File: src/rtl/mdu_iter_pkg.sv
// mdu_iter_pkg: shared definitions for the iterative RV32M multiply/divide unit.
// Holds the datapath width, the funct3 operation codes, the FSM state encoding
// and small helpers for operand signedness and magnitude conversion.
package mdu_iter_pkg;

  localparam int MDU_W = 32;

  // RV32M funct3 codes
  localparam logic [2:0] MDU_MUL    = 3'b000;
  localparam logic [2:0] MDU_MULH   = 3'b001;
  localparam logic [2:0] MDU_MULHSU = 3'b010;
  localparam logic [2:0] MDU_MULHU  = 3'b011;
  localparam logic [2:0] MDU_DIV    = 3'b100;
  localparam logic [2:0] MDU_DIVU   = 3'b101;
  localparam logic [2:0] MDU_REM    = 3'b110;
  localparam logic [2:0] MDU_REMU   = 3'b111;

  typedef enum logic [1:0] {
    MDU_IDLE = 2'd0,
    MDU_CALC = 2'd1,
    MDU_FIX  = 2'd2,
    MDU_DONE = 2'd3
  } mdu_state_t;

  // Operand A is treated as signed for MUL, MULH, MULHSU, DIV and REM.
  function automatic logic a_is_signed(input logic [2:0] op);
    logic res;
    case (op)
      MDU_MUL, MDU_MULH, MDU_MULHSU, MDU_DIV, MDU_REM: res = 1'b1;
      default:                                         res = 1'b0;
    endcase
    return res;
  endfunction

  // Operand B is treated as signed for MUL, MULH, DIV and REM.
  function automatic logic b_is_signed(input logic [2:0] op);
    logic res;
    case (op)
      MDU_MUL, MDU_MULH, MDU_DIV, MDU_REM: res = 1'b1;
      default:                             res = 1'b0;
    endcase
    return res;
  endfunction

  // Two's-complement magnitude of a value already known to be negative or not.
  function automatic logic [MDU_W-1:0] mag32(input logic [MDU_W-1:0] v, input logic neg);
    return neg ? (32'd0 - v) : v;
  endfunction

endpackage

File: src/rtl/mdu_div_step.sv
// mdu_div_step: one combinational restoring-division step.
// Ports:
//   rem          in  32  partial remainder before this step
//   dividend_bit in  1   next dividend bit shifted into the remainder
//   divisor      in  32  divisor magnitude
//   rem_next     out 32  partial remainder after this step
//   q_bit        out 1   quotient bit produced by this step
module mdu_div_step
  import mdu_iter_pkg::*;
(
  input  logic [MDU_W-1:0] rem,
  input  logic             dividend_bit,
  input  logic [MDU_W-1:0] divisor,
  output logic [MDU_W-1:0] rem_next,
  output logic             q_bit
);

  logic [MDU_W:0]   shifted_s;
  logic [MDU_W-1:0] diff_s;

  assign shifted_s = {rem, dividend_bit};
  // 33-bit trial subtract: the compare is the borrow-out, the low bits are the
  // difference, which always fits in 32 bits when the subtract succeeds.
  assign q_bit    = (shifted_s >= {1'b0, divisor});
  assign diff_s   = shifted_s[MDU_W-1:0] - divisor;
  assign rem_next = q_bit ? diff_s : shifted_s[MDU_W-1:0];

endmodule

File: src/rtl/mdu_iter.sv
// mdu_iter: iterative RV32M multiply/divide unit with start/busy/done handshake.
// Multiply is radix-2 shift-add over a 64-bit accumulator; divide is restoring
// division. Both run 32 CALC steps, then a FIX cycle applies sign correction.
// Division by zero and signed overflow bypass CALC/FIX and finish in one cycle.
// Ports:
//   clk    in  1     clock, rising edge
//   rst_n  in  1     asynchronous active-low reset
//   start  in  1     request, sampled only in IDLE or DONE
//   flush  in  1     synchronous abort, highest priority
//   op     in  3     RV32M funct3
//   opA    in  XLEN  operand A (rD1)
//   opB    in  XLEN  operand B (ALU_B path)
//   busy   out 1     operation in flight
//   done   out 1     one-cycle completion pulse
//   result out XLEN  registered result, held until the next done
module mdu_iter
  import mdu_iter_pkg::*;
#(
  parameter int XLEN = 32
) (
  input  logic            clk,
  input  logic            rst_n,
  input  logic            start,
  input  logic            flush,
  input  logic [2:0]      op,
  input  logic [XLEN-1:0] opA,
  input  logic [XLEN-1:0] opB,
  output logic            busy,
  output logic            done,
  output logic [XLEN-1:0] result
);

  mdu_state_t  state_r, state_nxt_s;
  logic [2:0]  op_r;
  logic        a_neg_r, b_neg_r;
  logic [31:0] b_mag_r;
  logic [63:0] acc_r;
  logic [4:0]  cnt_r;
  logic [31:0] result_r;
  logic        busy_r, done_r, busy_nxt_s, done_nxt_s;

  logic        ready_s, accept_s, a_neg_s, b_neg_s, fast_s;
  logic [31:0] a_mag_s, b_mag_s, fast_res_s, fix_res_s;
  logic [32:0] mul_sum_s;
  logic [63:0] acc_step_s, prod_s;
  logic [31:0] div_rem_s, quo_s, rem_s;
  logic        div_q_s;

  assign ready_s  = (state_r == MDU_IDLE) || (state_r == MDU_DONE);
  assign accept_s = ready_s && start && !flush;
  assign a_neg_s  = a_is_signed(op) & opA[31];
  assign b_neg_s  = b_is_signed(op) & opB[31];
  assign a_mag_s  = mag32(opA, a_neg_s);
  assign b_mag_s  = mag32(opB, b_neg_s);

  // Fast-path detection on the raw request operands
  always_comb begin
    fast_s     = 1'b0;
    fast_res_s = 32'd0;
    if (op[2] && (opB == 32'd0)) begin
      fast_s     = 1'b1;
      fast_res_s = op[1] ? opA : 32'hFFFF_FFFF;
    end else if (op[2] && !op[0] && (opA == 32'h8000_0000) && (opB == 32'hFFFF_FFFF)) begin
      fast_s     = 1'b1;
      fast_res_s = op[1] ? 32'd0 : 32'h8000_0000;
    end else begin
      fast_s     = 1'b0;
      fast_res_s = 32'd0;
    end
  end

  // Divide accumulator layout: acc_r[63:32] remainder, acc_r[31:0] dividend
  // bits shifting out at the top while quotient bits shift in at the bottom.
  mdu_div_step u_div_step (
    .rem          (acc_r[63:32]),
    .dividend_bit (acc_r[31]),
    .divisor      (b_mag_r),
    .rem_next     (div_rem_s),
    .q_bit        (div_q_s)
  );

  // Multiply accumulator: add multiplicand to the high half when the
  // multiplier LSB is set, then shift the whole 65-bit sum right by one.
  assign mul_sum_s  = {1'b0, acc_r[63:32]} + (acc_r[0] ? {1'b0, b_mag_r} : 33'd0);
  assign acc_step_s = op_r[2] ? {div_rem_s, acc_r[30:0], div_q_s}
                              : {mul_sum_s, acc_r[31:1]};

  // Sign correction and result select for the FIX cycle
  always_comb begin
    prod_s    = (a_neg_r ^ b_neg_r) ? (64'd0 - acc_r) : acc_r;
    quo_s     = (a_neg_r ^ b_neg_r) ? (32'd0 - acc_r[31:0]) : acc_r[31:0];
    rem_s     = a_neg_r ? (32'd0 - acc_r[63:32]) : acc_r[63:32];
    fix_res_s = 32'd0;
    case (op_r)
      MDU_MUL:                          fix_res_s = prod_s[31:0];
      MDU_MULH, MDU_MULHSU, MDU_MULHU:  fix_res_s = prod_s[63:32];
      MDU_DIV, MDU_DIVU:                fix_res_s = quo_s;
      MDU_REM, MDU_REMU:                fix_res_s = rem_s;
      default:                          fix_res_s = 32'd0;
    endcase
  end

  // Next-state logic; flush overrides every transition
  always_comb begin
    state_nxt_s = MDU_IDLE;
    if (flush) begin
      state_nxt_s = MDU_IDLE;
    end else begin
      case (state_r)
        MDU_IDLE: state_nxt_s = start ? (fast_s ? MDU_DONE : MDU_CALC) : MDU_IDLE;
        MDU_CALC: state_nxt_s = (cnt_r == 5'd31) ? MDU_FIX : MDU_CALC;
        MDU_FIX:  state_nxt_s = MDU_DONE;
        MDU_DONE: state_nxt_s = start ? (fast_s ? MDU_DONE : MDU_CALC) : MDU_IDLE;
        default:  state_nxt_s = MDU_IDLE;
      endcase
    end
  end

  // Output decode from the next state so busy/done come straight from flops
  always_comb begin
    busy_nxt_s = (state_nxt_s == MDU_CALC) || (state_nxt_s == MDU_FIX);
    done_nxt_s = (state_nxt_s == MDU_DONE);
  end

  // State and handshake output registers
  always_ff @(posedge clk or negedge rst_n) begin
    if (!rst_n) begin
      state_r <= MDU_IDLE;
      busy_r  <= 1'b0;
      done_r  <= 1'b0;
    end else begin
      state_r <= state_nxt_s;
      busy_r  <= busy_nxt_s;
      done_r  <= done_nxt_s;
    end
  end

  // Operand capture and CALC iteration
  always_ff @(posedge clk or negedge rst_n) begin
    if (!rst_n) begin
      op_r    <= 3'd0;
      a_neg_r <= 1'b0;
      b_neg_r <= 1'b0;
      b_mag_r <= 32'd0;
      acc_r   <= 64'd0;
      cnt_r   <= 5'd0;
    end else if (accept_s) begin
      op_r    <= op;
      a_neg_r <= a_neg_s;
      b_neg_r <= b_neg_s;
      b_mag_r <= b_mag_s;
      acc_r   <= {32'd0, a_mag_s};
      cnt_r   <= 5'd0;
    end else if ((state_r == MDU_CALC) && !flush) begin
      acc_r   <= acc_step_s;
      cnt_r   <= cnt_r + 5'd1;
    end
  end

  // Result register: written by the fast path at accept or by FIX
  always_ff @(posedge clk or negedge rst_n) begin
    if (!rst_n) begin
      result_r <= 32'd0;
    end else if (accept_s && fast_s) begin
      result_r <= fast_res_s;
    end else if ((state_r == MDU_FIX) && !flush) begin
      result_r <= fix_res_s;
    end
  end

  assign busy   = busy_r;
  assign done   = done_r;
  assign result = result_r;

endmodule

File: config.mk
export PLATFORM = asap7
export DESIGN_NAME = mdu_iter
export DESIGN_NICKNAME = d
export VERILOG_FILES = /design/src/rtl/mdu_iter_pkg.sv /design/src/rtl/mdu_div_step.sv /design/src/rtl/mdu_iter.sv
export SDC_FILE = /design/constraint.sdc
export NUM_CORES = 1
export LEC_CHECK = 0
export BUFFER_PORTS_ARGS = -buffer_cell BUFx2_ASAP7_75t_R
export CAP_MARGIN = 15
export CORE_MARGIN = 1.5
export CORE_UTILIZATION = 55
export CORNER = WC
export CTS_CLUSTER_SIZE = 30
export DETAILED_ROUTE_END_ITERATION = 6
export GPL_TIMING_DRIVEN = 0
export PLACE_DENSITY = 0.86
export SLEW_MARGIN = 25
export SYNTH_ARGS = -nofsm -noshare
export SYNTH_HDL_FRONTEND = slang
export SYNTH_SLANG_ARGS = --single-unit
File: constraint.sdc
# times in ps, capacitances in fF
create_clock -name clk -period 1005 [get_ports clk]
set_clock_uncertainty 15 [all_clocks]
set_input_delay 201 -clock clk [delete_from_list [all_inputs] [get_ports clk]]
set_output_delay 201 -clock clk [all_outputs]
set_load 5 [all_outputs]
### Word level (Yosys, flattened, before mapping)

Cells that the tools add are included.

| word-level totals | value |
|---|---|
| output and inout port bits | 34 |
| logic and storage cells | 95 |
| bits of input ports | 71 |
| flip-flop bits (word level) | 142 |

| operators by class | value |
|---|---|
| bitwise logic cells | 3 |
| equality and inequality tests | 20 |
| mux-type cells | 28 |
| reduce and logical (&&, ||, !) cells | 25 |
| add/subtract/negate cells | 8 |
| order comparisons | 1 |

Operators by type and width:

| cell | count |
|---|---|
| 2-to-1 mux 32 bit | 12 |
| 2-to-1 mux 64 bit | 4 |
| one-hot mux 32 bit (4 select lines) | 1 |
| subtractor 1 x 32 -> 32 bit, first input constant | 4 |
| equality test 32 bit, second input constant | 2 |
| subtractor 1 x 64 -> 64 bit, first input constant | 1 |
| adder 32 x 32 -> 33 bit | 1 |
| greater-or-equal comparator 33 x 32 -> 1 bit | 1 |
| zero test 32 bit | 1 |
| subtractor 32 bit | 1 |
| equality test 3 bit, second input constant | 6 |
| 2-to-1 mux 5 bit | 2 |
| equality test 3 x 2 -> 1 bit, second input constant | 3 |
| logical AND 1 bit | 9 |
| equality test 2 bit, second input constant | 4 |
| 2-to-1 mux 2 bit | 4 |
| equality test 3 x 1 -> 1 bit, second input constant | 2 |
| zero test 3 bit | 2 |
| one-hot mux 2 bit (3 select lines) | 1 |
| OR reduction 2 bit | 3 |
| adder 5 x 1 -> 5 bit, second input constant | 1 |
| equality test 5 bit, second input constant | 1 |
| OR reduction 5 bit | 1 |
| equality test 2 x 1 -> 1 bit, second input constant | 2 |
| 9 further kinds | 16 |

### Logic depth before layout (Yosys ltp)

Gate-level depths: netlist of run 1.

| depth | value |
|---|---|
| depth in word-level cells | 12 |
| mapped depth | 18 |
| mapped depth without buffers | 12 |

### Cells and area by module

From an unflattened synthesis of run 1, not the netlist that was laid out.

| unflattened totals | value |
|---|---|
| cells, all modules | 2261 |
| area, all modules | 270.853 um^2 |

Modules (own cells, without submodules):

| module | area an instance (um^2) | times used | cells an instance |
|---|---|---|---|
| mdu_iter | 222.841 | 1 | 1817 |
| mdu_div_step | 48.012 | 1 | 444 |

### Worst setup path before layout of run 1

No wires, ideal clock.

| timing | value |
|---|---|
| path type | reg-to-reg |
| start | register acc_r[0] |
| end | register acc_r[63] |
| path buffers | 7 |
| path slack | -0.7 ps |
| setup time | 11.2 ps |
| required time | 978.8 ps |
| stages on the path, launching flop included | 19 |
| arrival time | 979.6 ps |
| path through | DFFASRHQNx1 -> BUFx2 -> BUFx2 -> BUFx2 -> BUFx2 -> BUFx2 -> BUFx2 -> OR3x1 -> FAx1 -> OA21x2 -> AO32x1 -> OA211x2 -> OA211x2 -> OR3x1 -> AO31x2 -> AO21x1 -> AO221x1 -> AO32x1 -> BUFx2 |

| on the way | value |
|---|---|
| cells in the longest elaborated chain, start to end | 5 |

RTL lines:

| item | line | source |
|---|---|---|
| from (decl) | mdu_iter.sv:37 | `logic [63:0] acc_r;` |
| from (signal assigned) | mdu_iter.sv:152 | `acc_r <= {32'd0, a_mag_s};` |
| from (signal assigned) | mdu_iter.sv:155 | `acc_r <= acc_step_s;` |
| 2-to-1 mux 32 bit | mdu_iter.sv:84 | `assign mul_sum_s = {1'b0, acc_r[63:32]} + (acc_r[0] ? {1'b0, b_mag_r} : 33'd0);` |
| adder 32 x 32 -> 33 bit | mdu_iter.sv:84 |  |
| 2-to-1 mux 64 bit | mdu_iter.sv:85 | `assign acc_step_s = op_r[2] ? {div_rem_s, acc_r[30:0], div_q_s}` |
| 2-to-1 mux 64 bit | mdu_iter.sv:154 | `end else if ((state_r == MDU_CALC) && !flush) begin` |
| 2-to-1 mux 64 bit | mdu_iter.sv:147 | `end else if (accept_s) begin` |

No other way between the ends. The select of a mux whose other input is x is not followed.
A chain may end at the register's enable or synchronous reset.

### Worst setup path after layout of run 1

Same ends and word-level chain as after synthesis.

==> flow_metrics.py, run 1 <==
metrics = {
    "status": {
        "status": "finished, final reports clean",
    },
    "power_and_ir_drop": {
        "powerDensity_nw_per_um2": 4480,
        "peakVddDrop_v": 0.00209,
        "leakage_nw": 3160,
    },
    "setup_path": {
        "required_time_of_the_critical_path_ps": 1094,
        "worstPathArrival_ps": 1088,
        "setup.worst_path.start_class": "register",
        "timing.critical_path.to": "acc_r[63]",
        "r2r-end": "acc_r[63]",
        "critical_path_fanouts_max": 28,
        "regToRegStartpoint": "acc_r[0]",
        "worstSetupStartpoint": "acc_r[0]",
        "timing.critical_path.cells": "BUFx2, BUFx5, BUFx4f, OR3x1, FAx1, OA21x2, AO32x1, OA211x2, OA211x2, OR3x1, AO31x2, AO21x1, AO221x1, AO32x1, BUFx2",
        "cpPeakStageDelay_ps": 91,
        "critical-path-slowest-cell": "BUFx5",
        "rrSetupSlack_ps": 6,
        "cp-end-kind": "register",
        "r2r.worst_path.cells": 15,
        "worst-setup-path-type": "register to register",
    },
    "final_layout": {
        "post_route_cells_drive_above_1_share_pct": 44.2,
        "fill_count": 2332,
        "area_delta_synth_final_pct": 10.3,
        "layout.nets": 2483,
        "layout.area.seq_um2": 53.8,
        "finalNonFillerCells": 2583,
        "antenna-diode-count": 0,
        "final_util_pct": 61.5,
        "mostFrequentLayoutCell": "BUFx2",
        "layout_common_cells": "265 x BUFx2, 233 x AO21x1, 198 x XNOR2x2",
        "multi_input_combinational_cell_area_um2": 189,
    },
    "flow_run": {
        "cap_violations": 0,
    },
    "logic_synthesis": {
        "synthAdderAreaFrac_pct": 1.51,
        "number_of_synthesized_register_bits": 142,
        "synth_area_per_cell_um2": 0.122,
        "synth_sequential_area_ratio_pct": 20.6,
        "synth-warning-count": 1,
        "synthSimpleGateAreaFrac_pct": 24.1,
        "async_flop_share_pct": 100,
        "share_of_the_synthesized_area_in_compound_gates_ao_oa_aoi_oai_pct": 30.2,
        "synth_comb_area_leader": "compound AO/OA/AOI/OAI gates",
        "ys_dominant_reg_cell": "DFFASRHQNx1",
        "synthesis.area_um2": 262,
        "synthCells": 2148,
        "post_synth_num_cell_types": 45,
        "share_of_the_synthesized_netlist_area_taken_by_xor_and_xnor_gates_pct": 16.4,
    },
    "drt": {
        "drcViolationCount": 0,
        "routed-via-count": 23500,
        "post_drt_wl_per_cell_um": 3.13,
        "detail_route.wirelength.m2_um": 2320,
        "viasPerCell": 9.11,
        "route.antenna.remaining_nets": 0,
        "m4_length_um": 1600,
        "drt_iter0_drc": 888,
        "m3WireLength_um": 3850,
        "drt_pass1_iterations": 4,
        "highest_layer": "M6",
        "wirelength_um": 8090,
    },
    "floorplanning": {
        "rows": 80,
        "starting_density_of_the_core_pct": 55.7,
        "die_y_um": 24.8,
        "total_core_area_um2": 470,
        "ioPinCount": 105,
        "die-width_um": 24.8,
        "floorplan.die_area_um2": 616,
    },
    "clock_network": {
        "cts.root.buffer_cell": "BUFx8",
        "cts_inserted_buffers": 17,
        "cts.reportedPaths.clkPinSlew_ps": 20,
        "max-clock-path-buffers": 2,
        "cts_tree": "built",
        "cts.sink_count": 142,
        "worstSkewPairLatency_ps": 132,
        "h-tree-depth": 4,
    },
    "timing": {
        "hold_violations": 0,
        "worst_slew_pin_slew_ps": 141,
        "fin_hold_ws_ps": 57.0,
        "setup_viol": 0,
        "timing.final.crit_share_pct": 99.4,
        "final.min_clock_period_ps": 999,
        "setup_repair_after_global_routing_missed_its_margin": "no",
        "max-slew-margin-rel_pct": 55.9,
        "maxSlewViolCount": 0,
        "achievable-frequency_mhz": 1000,
    },
    "placement": {
        "gp_congestion": 0.691,
        "post-dp-hpwl_um": 6410,
        "place_inst": 2554,
        "buffer_ports.inserted": 103,
    },
    "grt": {
        "grt_start_max_net_pins": 55,
        "grt_pass1_wl_um": 11700,
        "gr-total-overflow": 0,
        "first_global_vias": 20400,
        "grt_use_total_pct": 15.2,
    },
    "worst_hold_path": {
        "hold_path.class": "input port to asynchronous set/reset pin",
    },
}
-- power breakdown --
group / total [mW] / switching, mW / internal (mW)
Combinational: 0.931 / 0.464 / 0.464
Clock: 0.174 / 0.0652 / 0.109
Sequential: 0.188 / 0.0306 / 0.158
Total: 1.29 / 0.560 / 0.731
-- cells by family after synthesis --
family,count (synthesis)
compound gates,697
flops,142
xor+xnor,268
other cells,1
buf+inv,314
fa+ha+maj,29
simple gates,697
-- worst min path at each step --
stage / end / slack (ps)
floorplan: result[10] / 65
global placement: result[15] / 69
detailed placement: result[25] / 70
CTS: result[25] / 70
global route: result[26] / 59
finish: result[26] / 57
-- cell usage after synthesis, types with 2 or more instances --
cell type,instances,area share [%]
OA22x2,4,0.22
AO221x1,42,2.3
DFFASRHQNx1,142,21
AND5x1,19,0.85
NOR2x1,86,2.9
AO21x1,233,7.8
AND2x2,167,5.6
OR5x1,9,0.40
FAx1,2,0.16
XNOR2x2,198,12
NAND3x1,6,0.37
AOI22x1,17,0.95
AND3x1,112,3.7
OAI21x1,46,2.0
AO211x2,4,0.36
OR3x1,73,2.4
AO222x2,17,1.1
OA211x2,59,2.6
OA31x2,7,0.58
INVx1,142,2.4
AO33x2,4,0.22
BUFx2,167,4.6
OR4x1,15,0.58
AOI21x1,27,1.2
XOR2x2,70,4.3
AOI221x1,2,0.16
OR2x2,49,1.6
NAND2x1,118,3.9
AOI211x1,7,0.47
AO32x1,36,1.6
OAI22x1,10,0.56
OA21x2,145,5.7
MAJx2,27,1.4
AO22x1,23,1.2
AND4x1,42,1.6
BUFx3,3,0.10
AO31x2,10,0.89
-- per-layer routing --
layer,vias to the layer above,GRT usage [%]
M7,-,0
M1,8004,-
M2,12400,33.2
M4,341,7.05
M6,0,0
M5,30,3.54
M3,2744,30.5
-- registers in the layout (all words and copies together), names as in the netlist --
name / cells
acc_r: 64
b_mag_r: 32
result: 32
cnt_r: 5
op_r: 3
state_r: 2
a_neg_r: 1
b_neg_r: 1
busy: 1
done: 1
-- per-stage QoR --
stage / power [mW] / TNS, ps / setup slack, ps / instance area, um^2
3_3_place_gp: 1.08 / -2027 / -202 / 280
6_report: 1.29 / 0 / 5.65 / 289
5_1_grt: 1.32 / 0 / 0.837 / 289
2_1_floorplan: 0.960 / 0 / 13.0 / 268
4_1_cts: 1.27 / 0 / 6.42 / 289
3_5_place_dp: 1.09 / -2343 / -209 / 281
-- critical path: cells and delay by family (launching register included) --
kind	cells	cell delay (ps)
DFF	1	79
adders and majority gates	1	61
AOI/OAI and AO/OA	8	405
buffers and inverters	4	268
and+or+nand+nor	2	121
-- final cells by class --
cell class,count,share of cell area [%]
Multi-Input combinational cell,1691,65.5
Sequential cell,142,18.6
Buffer,168,4.31
Timing Repair Buffer,105,2.94
Clock buffer,23,2.19
Inverter,143,2.17
Tie cell,142,2.15
Tap cell,160,1.62
Clock inverter,9,0.515
-- timing repair --
item	4_1_cts	5_1_grt
gates cloned	0	0
setup buffers	0	0
gates resized for setup	3	3
setup endpoints to repair	14	2
hold buffers	0	0
hold endpoints to repair	0	0
(Power assumes the default switching activity.)
==> run 2, diff against run 1 <==
- CORE_UTILIZATION: 55 -> 30
- PLACE_DENSITY: 0.86 -> 0.57
==> flow_metrics.py, run 2 (synthesis gave the netlist of run 1 again) <==
metrics = {
    "status": {
        "status": "finished, final reports clean",
    },
    "floorplanning": {
        "floorplan.die_area_um2": 1060,
        "ioPinCount": 105,
        "starting_density_of_the_core_pct": 30.5,
        "total_core_area_um2": 860,
        "rows": 108,
        "die-width_um": 32.5,
        "die_y_um": 32.5,
    },
    "setup_path": {
        "r2r-end": "acc_r[63]",
        "worst-setup-path-type": "input port to register",
        "cpPeakStageDelay_ps": 105,
        "critPathBufInv": 4,
        "worst_path_most_repeated_cell": "OR5x1",
        "worstPathArrival_ps": 1031,
        "logic_depth_of_the_worst_path_buffers_included": 14,
        "cp-end-kind": "register",
        "regToRegStartpoint": "acc_r[0]",
        "cpLargestDelayFamily": "simple AND/OR/NAND/NOR gates",
        "required_time_of_the_critical_path_ps": 1075,
        "timing.critical_path.cells": "BUFx2, OR5x1, OR5x1, OR5x1, OR4x1, OR5x1, NOR2x1, AOI21x1, AND2x2, BUFx6f, INVx2, BUFx3, AND2x2, AO21x2",
        "r2r.worst_path.cells": 14,
        "rrSetupSlack_ps": 82,
        "setup.worst_path.start_class": "input port",
        "critical-path-slowest-cell": "OR5x1",
        "critical_path_fanouts_max": 10,
    },
    "drt": {
        "routed-via-count": 23500,
        "route.antenna.remaining_nets": 0,
        "drt_pass1_iterations": 6,
        "drt_iter0_drc": 616,
        "wirelength_um": 9090,
        "post_drt_wl_per_cell_um": 3.38,
        "drcViolationCount": 0,
        "viasPerCell": 8.74,
    },
    "clock_network": {
        "worstSkewPairLatency_ps": 133,
        "max-clock-path-buffers": 2,
        "cts_inserted_buffers": 17,
        "h-tree-depth": 4,
        "cts_tree": "built",
        "cts.sink_count": 142,
        "cts.reportedPaths.clkPinSlew_ps": 20,
        "cts.root.buffer_cell": "BUFx8",
    },
    "flow_run": {
        "cap_violations": 0,
    },
    "final_layout": {
        "flip_flop_count_of_the_largest_register_after_layout": 64,
        "multi_input_combinational_cell_area_um2": 189,
        "layout.nets": 2483,
        "final_util_pct": 34.1,
        "design_area_um2": 293,
        "antenna-diode-count": 0,
        "post_route_cells_drive_above_1_share_pct": 44.2,
        "layout_common_cells": "264 x BUFx2, 233 x AO21x1, 198 x XNOR2x2",
        "mostFrequentLayoutCell": "BUFx2",
        "largest-register": "acc_r",
        "area_delta_synth_final_pct": 11.9,
        "layout.area.seq_um2": 53.8,
        "fill_count": 4127,
    },
    "grt": {
        "grt_use_total_pct": 9.89,
        "grt_start_max_net_pins": 51,
        "gr-total-overflow": 0,
        "grt_pass1_wl_um": 12700,
        "first_global_vias": 19700,
    },
    "placement": {
        "place_worst_setup_slack_ps": -240,
        "gp_congestion": 0.642,
        "dpl_cell_area_um2": 285,
        "buffer_ports.inserted": 103,
        "post-dp-hpwl_um": 7340,
    },
    "power_and_ir_drop": {
        "leakage_nw": 3170,
        "powerDensity_nw_per_um2": 4430,
        "peakVddDrop_v": 0.00119,
    },
    "worst_hold_path": {
        "hold_path.class": "input port to asynchronous set/reset pin",
    },
    "timing": {
        "maxSlewViolCount": 0,
        "setup_viol": 0,
        "post-route-worst-setup-slack_ps": 43.4,
        "achievable-frequency_mhz": 1040,
        "final.min_clock_period_ps": 962,
        "max-slew-margin-rel_pct": 49.9,
        "fin_hold_ws_ps": 60.8,
        "timing.final.crit_share_pct": 95.7,
        "hold_violations": 0,
        "worst_slew_pin_slew_ps": 160,
        "setup_repair_after_global_routing_missed_its_margin": "no",
    },
}
[run 2: cell types whose count changed in the layout (fill, tap and decap cells not counted), sizes merged]
cell	change
BUF	-4
CKINVDC	+3
INV	+1
[run 2: worst max path at each step]
| stage | end | from |
|---|---|---|
| 2_1_floorplan | acc_r[63] | acc_r[0] |
| 3_3_place_gp | acc_r[63] | acc_r[0] |
| 3_5_place_dp | acc_r[63] | acc_r[0] |
| 4_1_cts | acc_r[63] | acc_r[0] |
| 5_1_grt | result[2] | opA[0] |
| 6_report | result[2] | opA[4] |
[run 2: metrics by stage]
stage | power, mW | instances | setup TNS, ps
6_report | 1.30 | 2694 | 0
5_1_grt | 1.33 | 2694 | 0
4_1_cts | 1.29 | 2695 | 0
3_5_place_dp | 1.11 | 2666 | -3361
3_3_place_gp | 1.11 | 2663 | -3191
2_1_floorplan | 0.960 | 2289 | 0
[run 2: routing by layer]
metal / track usage [%] / wire length [um] / vias up
M7: 0.297 / 31 / -
M6: 0.0115 / 8 / 10
M5: 1.93 / 240 / 25
M4: 3.44 / 1190 / 243
M3: 19.4 / 4240 / 2057
M2: 23.2 / 3380 / 13200
M1: - / - / 8004
[run 2: report_power, final]
part / internal [mW] / switching, mW
Combinational: 0.465 / 0.468
Clock: 0.104 / 0.0712
Sequential: 0.157 / 0.0309
[run 2: cell type report]
cell class | instances | share of cell area (%)
multi-input combinational | 1691 | 64.6
sequential | 142 | 18.4
buffer | 167 | 4.22
timing repair buffer | 106 | 3.05
tap | 271 | 2.70
inverter | 143 | 2.14
tie | 142 | 2.12
clock buffer | 19 | 1.95
clock inverter | 13 | 0.906
[run 2: what timing repair did]
| item | in CTS | in global routing |
|---|---|---|
| setup buffers | 0 | 0 |
| hold buffers | 0 | 0 |
| setup endpoints to repair | 15 | 2 |
| gates resized for setup | 5 | 2 |
==> run 3, diff against run 2 <==
- CORE_MARGIN: 1.5 -> unset
==> flow_metrics.py, run 3 (synthesis gave the netlist of run 1 again) <==
metrics = {
    "final_layout": {
        "largest-register": "acc_r",
        "post_route_cells_drive_above_1_share_pct": 44.2,
        "area_delta_synth_final_pct": 11.6,
        "multi_input_combinational_cell_area_um2": 189,
        "layout.area.seq_um2": 53.8,
        "flip_flop_count_of_the_largest_register_after_layout": 64,
        "mostFrequentLayoutCell": "BUFx2",
        "layout.nets": 2483,
        "layout_common_cells": "264 x BUFx2, 233 x AO21x1, 198 x XNOR2x2",
        "antenna-diode-count": 0,
        "fill_count": 4142,
    },
    "clock_network": {
        "cts.sink_count": 142,
        "post_cts_hold_buffer_count": 0,
        "max-clock-path-buffers": 2,
        "postCtsSetupBuffers": 0,
        "cts_inserted_buffers": 17,
        "cts_tree": "built",
        "cts.reportedPaths.clkPinSlew_ps": 20,
        "cts.root.buffer_cell": "BUFx8",
        "worstSkewPairLatency_ps": 132,
        "h-tree-depth": 4,
    },
    "grt": {
        "first_global_vias": 19800,
        "grt_pass1_wl_um": 12700,
        "gr-total-overflow": 0,
        "grt_start_max_net_pins": 50,
        "grt_use_total_pct": 10.5,
    },
    "floorplanning": {
        "rows": 109,
        "ioPinCount": 105,
        "floorplan.die_area_um2": 995,
        "total_core_area_um2": 868,
        "die_y_um": 31.5,
        "die-width_um": 31.5,
        "starting_density_of_the_core_pct": 30.2,
    },
    "timing": {
        "worst_slew_pin_slew_ps": 159,
        "setup_viol": 0,
        "setup_repair_after_global_routing_missed_its_margin": "no",
        "timing.final.crit_share_pct": 93.8,
        "fin_hold_ws_ps": 62.1,
        "achievable-frequency_mhz": 1060,
        "post-route-worst-setup-slack_ps": 62.3,
        "max-slew-margin-rel_pct": 50.3,
        "hold_violations": 0,
        "maxSlewViolCount": 0,
        "final.min_clock_period_ps": 943,
    },
    "power_and_ir_drop": {
        "clock_power_share_pct": 13.2,
        "netSwitchingFraction_pct": 43.8,
        "combinational_power_share_pct": 72.3,
        "pwr-share-seq_pct": 14.6,
        "peakVddDrop_v": 0.00138,
        "powerDensity_nw_per_um2": 4430,
        "leakage_nw": 3160,
        "power.internal_mw": 0.724,
        "netSwitchingPower_mw": 0.567,
    },
    "setup_path": {
        "required_time_of_the_critical_path_ps": 1075,
        "timing.critical_path.cells": "BUFx2, OR5x1, OR5x1, OR5x1, OR4x1, OR5x1, NOR2x1, AOI21x1, AND2x2, BUFx6f, INVx2, BUFx3, AND2x2, AO21x2",
        "cpPeakStageDelay_ps": 105,
        "cpLargestDelayFamily": "simple AND/OR/NAND/NOR gates",
        "cp-end-kind": "register",
        "r2r-end": "acc_r[63]",
        "critPathBufInv": 4,
        "worstSetupStartpoint": "opA[0]",
        "worstPathArrival_ps": 1013,
        "critical_path_fanouts_max": 10,
        "rrSetupSlack_ps": 76,
        "critical-path-slowest-cell": "OR5x1",
        "setup.worst_path.start_class": "input port",
        "r2r.worst_path.cells": 14,
        "regToRegStartpoint": "acc_r[0]",
        "logic_depth_of_the_worst_path_buffers_included": 14,
        "worst_path_most_repeated_cell": "OR5x1",
        "worst-setup-path-type": "input port to register",
        "timing.critical_path.to": "result[2]",
    },
    "placement": {
        "place_worst_setup_slack_ps": -238,
        "post-dp-hpwl_um": 7240,
        "gp_congestion": 0.633,
        "buffer_ports.inserted": 103,
    },
    "drt": {
        "routed-via-count": 23300,
        "route.antenna.remaining_nets": 0,
        "viasPerCell": 8.63,
        "wirelength_um": 8950,
        "post_drt_wl_per_cell_um": 3.32,
        "drcViolationCount": 0,
        "drt_pass1_iterations": 4,
        "drt_iter0_drc": 599,
    },
    "flow_run": {
        "cap_violations": 0,
    },
    "status": {
        "status": "finished, final reports clean",
    },
    "worst_hold_path": {
        "hold_path.class": "input port to asynchronous set/reset pin",
    },
}
==> run 3: worst reg2reg max path, stage delays in order (launching register included) <==
cell and delay, ps:
DFFASRHQNx1 79, BUFx2 65, BUFx6f 93, OR3x1 79, FAx1 61, OA21x2 56
AO32x1 53, OA211x2 61, OA211x2 54, OR3x1 70, AO31x2 47, AO21x1 47
AO221x1 52, AO32x1 48, BUFx2 30
==> run 3: what timing repair did <==
item | in CTS | in global routing
pin swaps | 0 | 0
setup endpoints to repair | 14 | 2
resized for setup | 5 | 2
==> run 3: how the worst min path moves through the flow <==
stage          depth (start not counted)  slack (ps)     endpoint
6_report                               1          62    acc_r[42]
5_1_grt                                1          55  b_mag_r[11]
4_1_cts                                1          54  b_mag_r[11]
3_5_place_dp                           1          69   result[27]
3_3_place_gp                           1          70   result[24]
2_1_floorplan                          1          65   result[10]
==> run 3: power by group through the flow <==
stage	registers [mW]	logic (mW)	clock network [mW]
2_1_floorplan	0.184	0.776	0
5_1_grt	0.190	0.961	0.178
4_1_cts	0.188	0.920	0.172
3_3_place_gp	0.190	0.916	0
6_report	0.188	0.935	0.170
3_5_place_dp	0.190	0.920	0
==> run 3: per-layer routing <==
layer  wire length, um  global-route usage (%)
M2                3310                    24.5
M3                4190                    20.7
M4                1190                    4.06
M5                 242                    2.10
M6                   4                       0
M7                  13                  0.0890
==> run 3: per-stage QoR <==
| step | TNS (ps) | util, % | instances | instance area [um^2] | total power [mW] |
|---|---|---|---|---|---|
| 2_1_floorplan | 0 | - | 2289 | 268 | 0.960 |
| 3_3_place_gp | -3137 | 32.7 | 2665 | 284 | 1.11 |
| 3_5_place_dp | -3223 | 32.8 | 2668 | 285 | 1.11 |
| 4_1_cts | 0 | 33.7 | 2696 | 292 | 1.28 |
| 5_1_grt | 0 | 33.7 | 2695 | 292 | 1.33 |
| 6_report | 0 | 33.7 | 2695 | 292 | 1.29 |
==> run 3: area by class of cell <==
cell class | instances | area share (%)
timing repair buffer | 106 | 3.01
inverter | 143 | 2.15
clock inverter | 12 | 0.634
buffer | 167 | 4.23
multi-input combinational | 1691 | 64.7
clock buffer | 19 | 1.95
tie | 142 | 2.13
tap | 273 | 2.73
sequential | 142 | 18.4
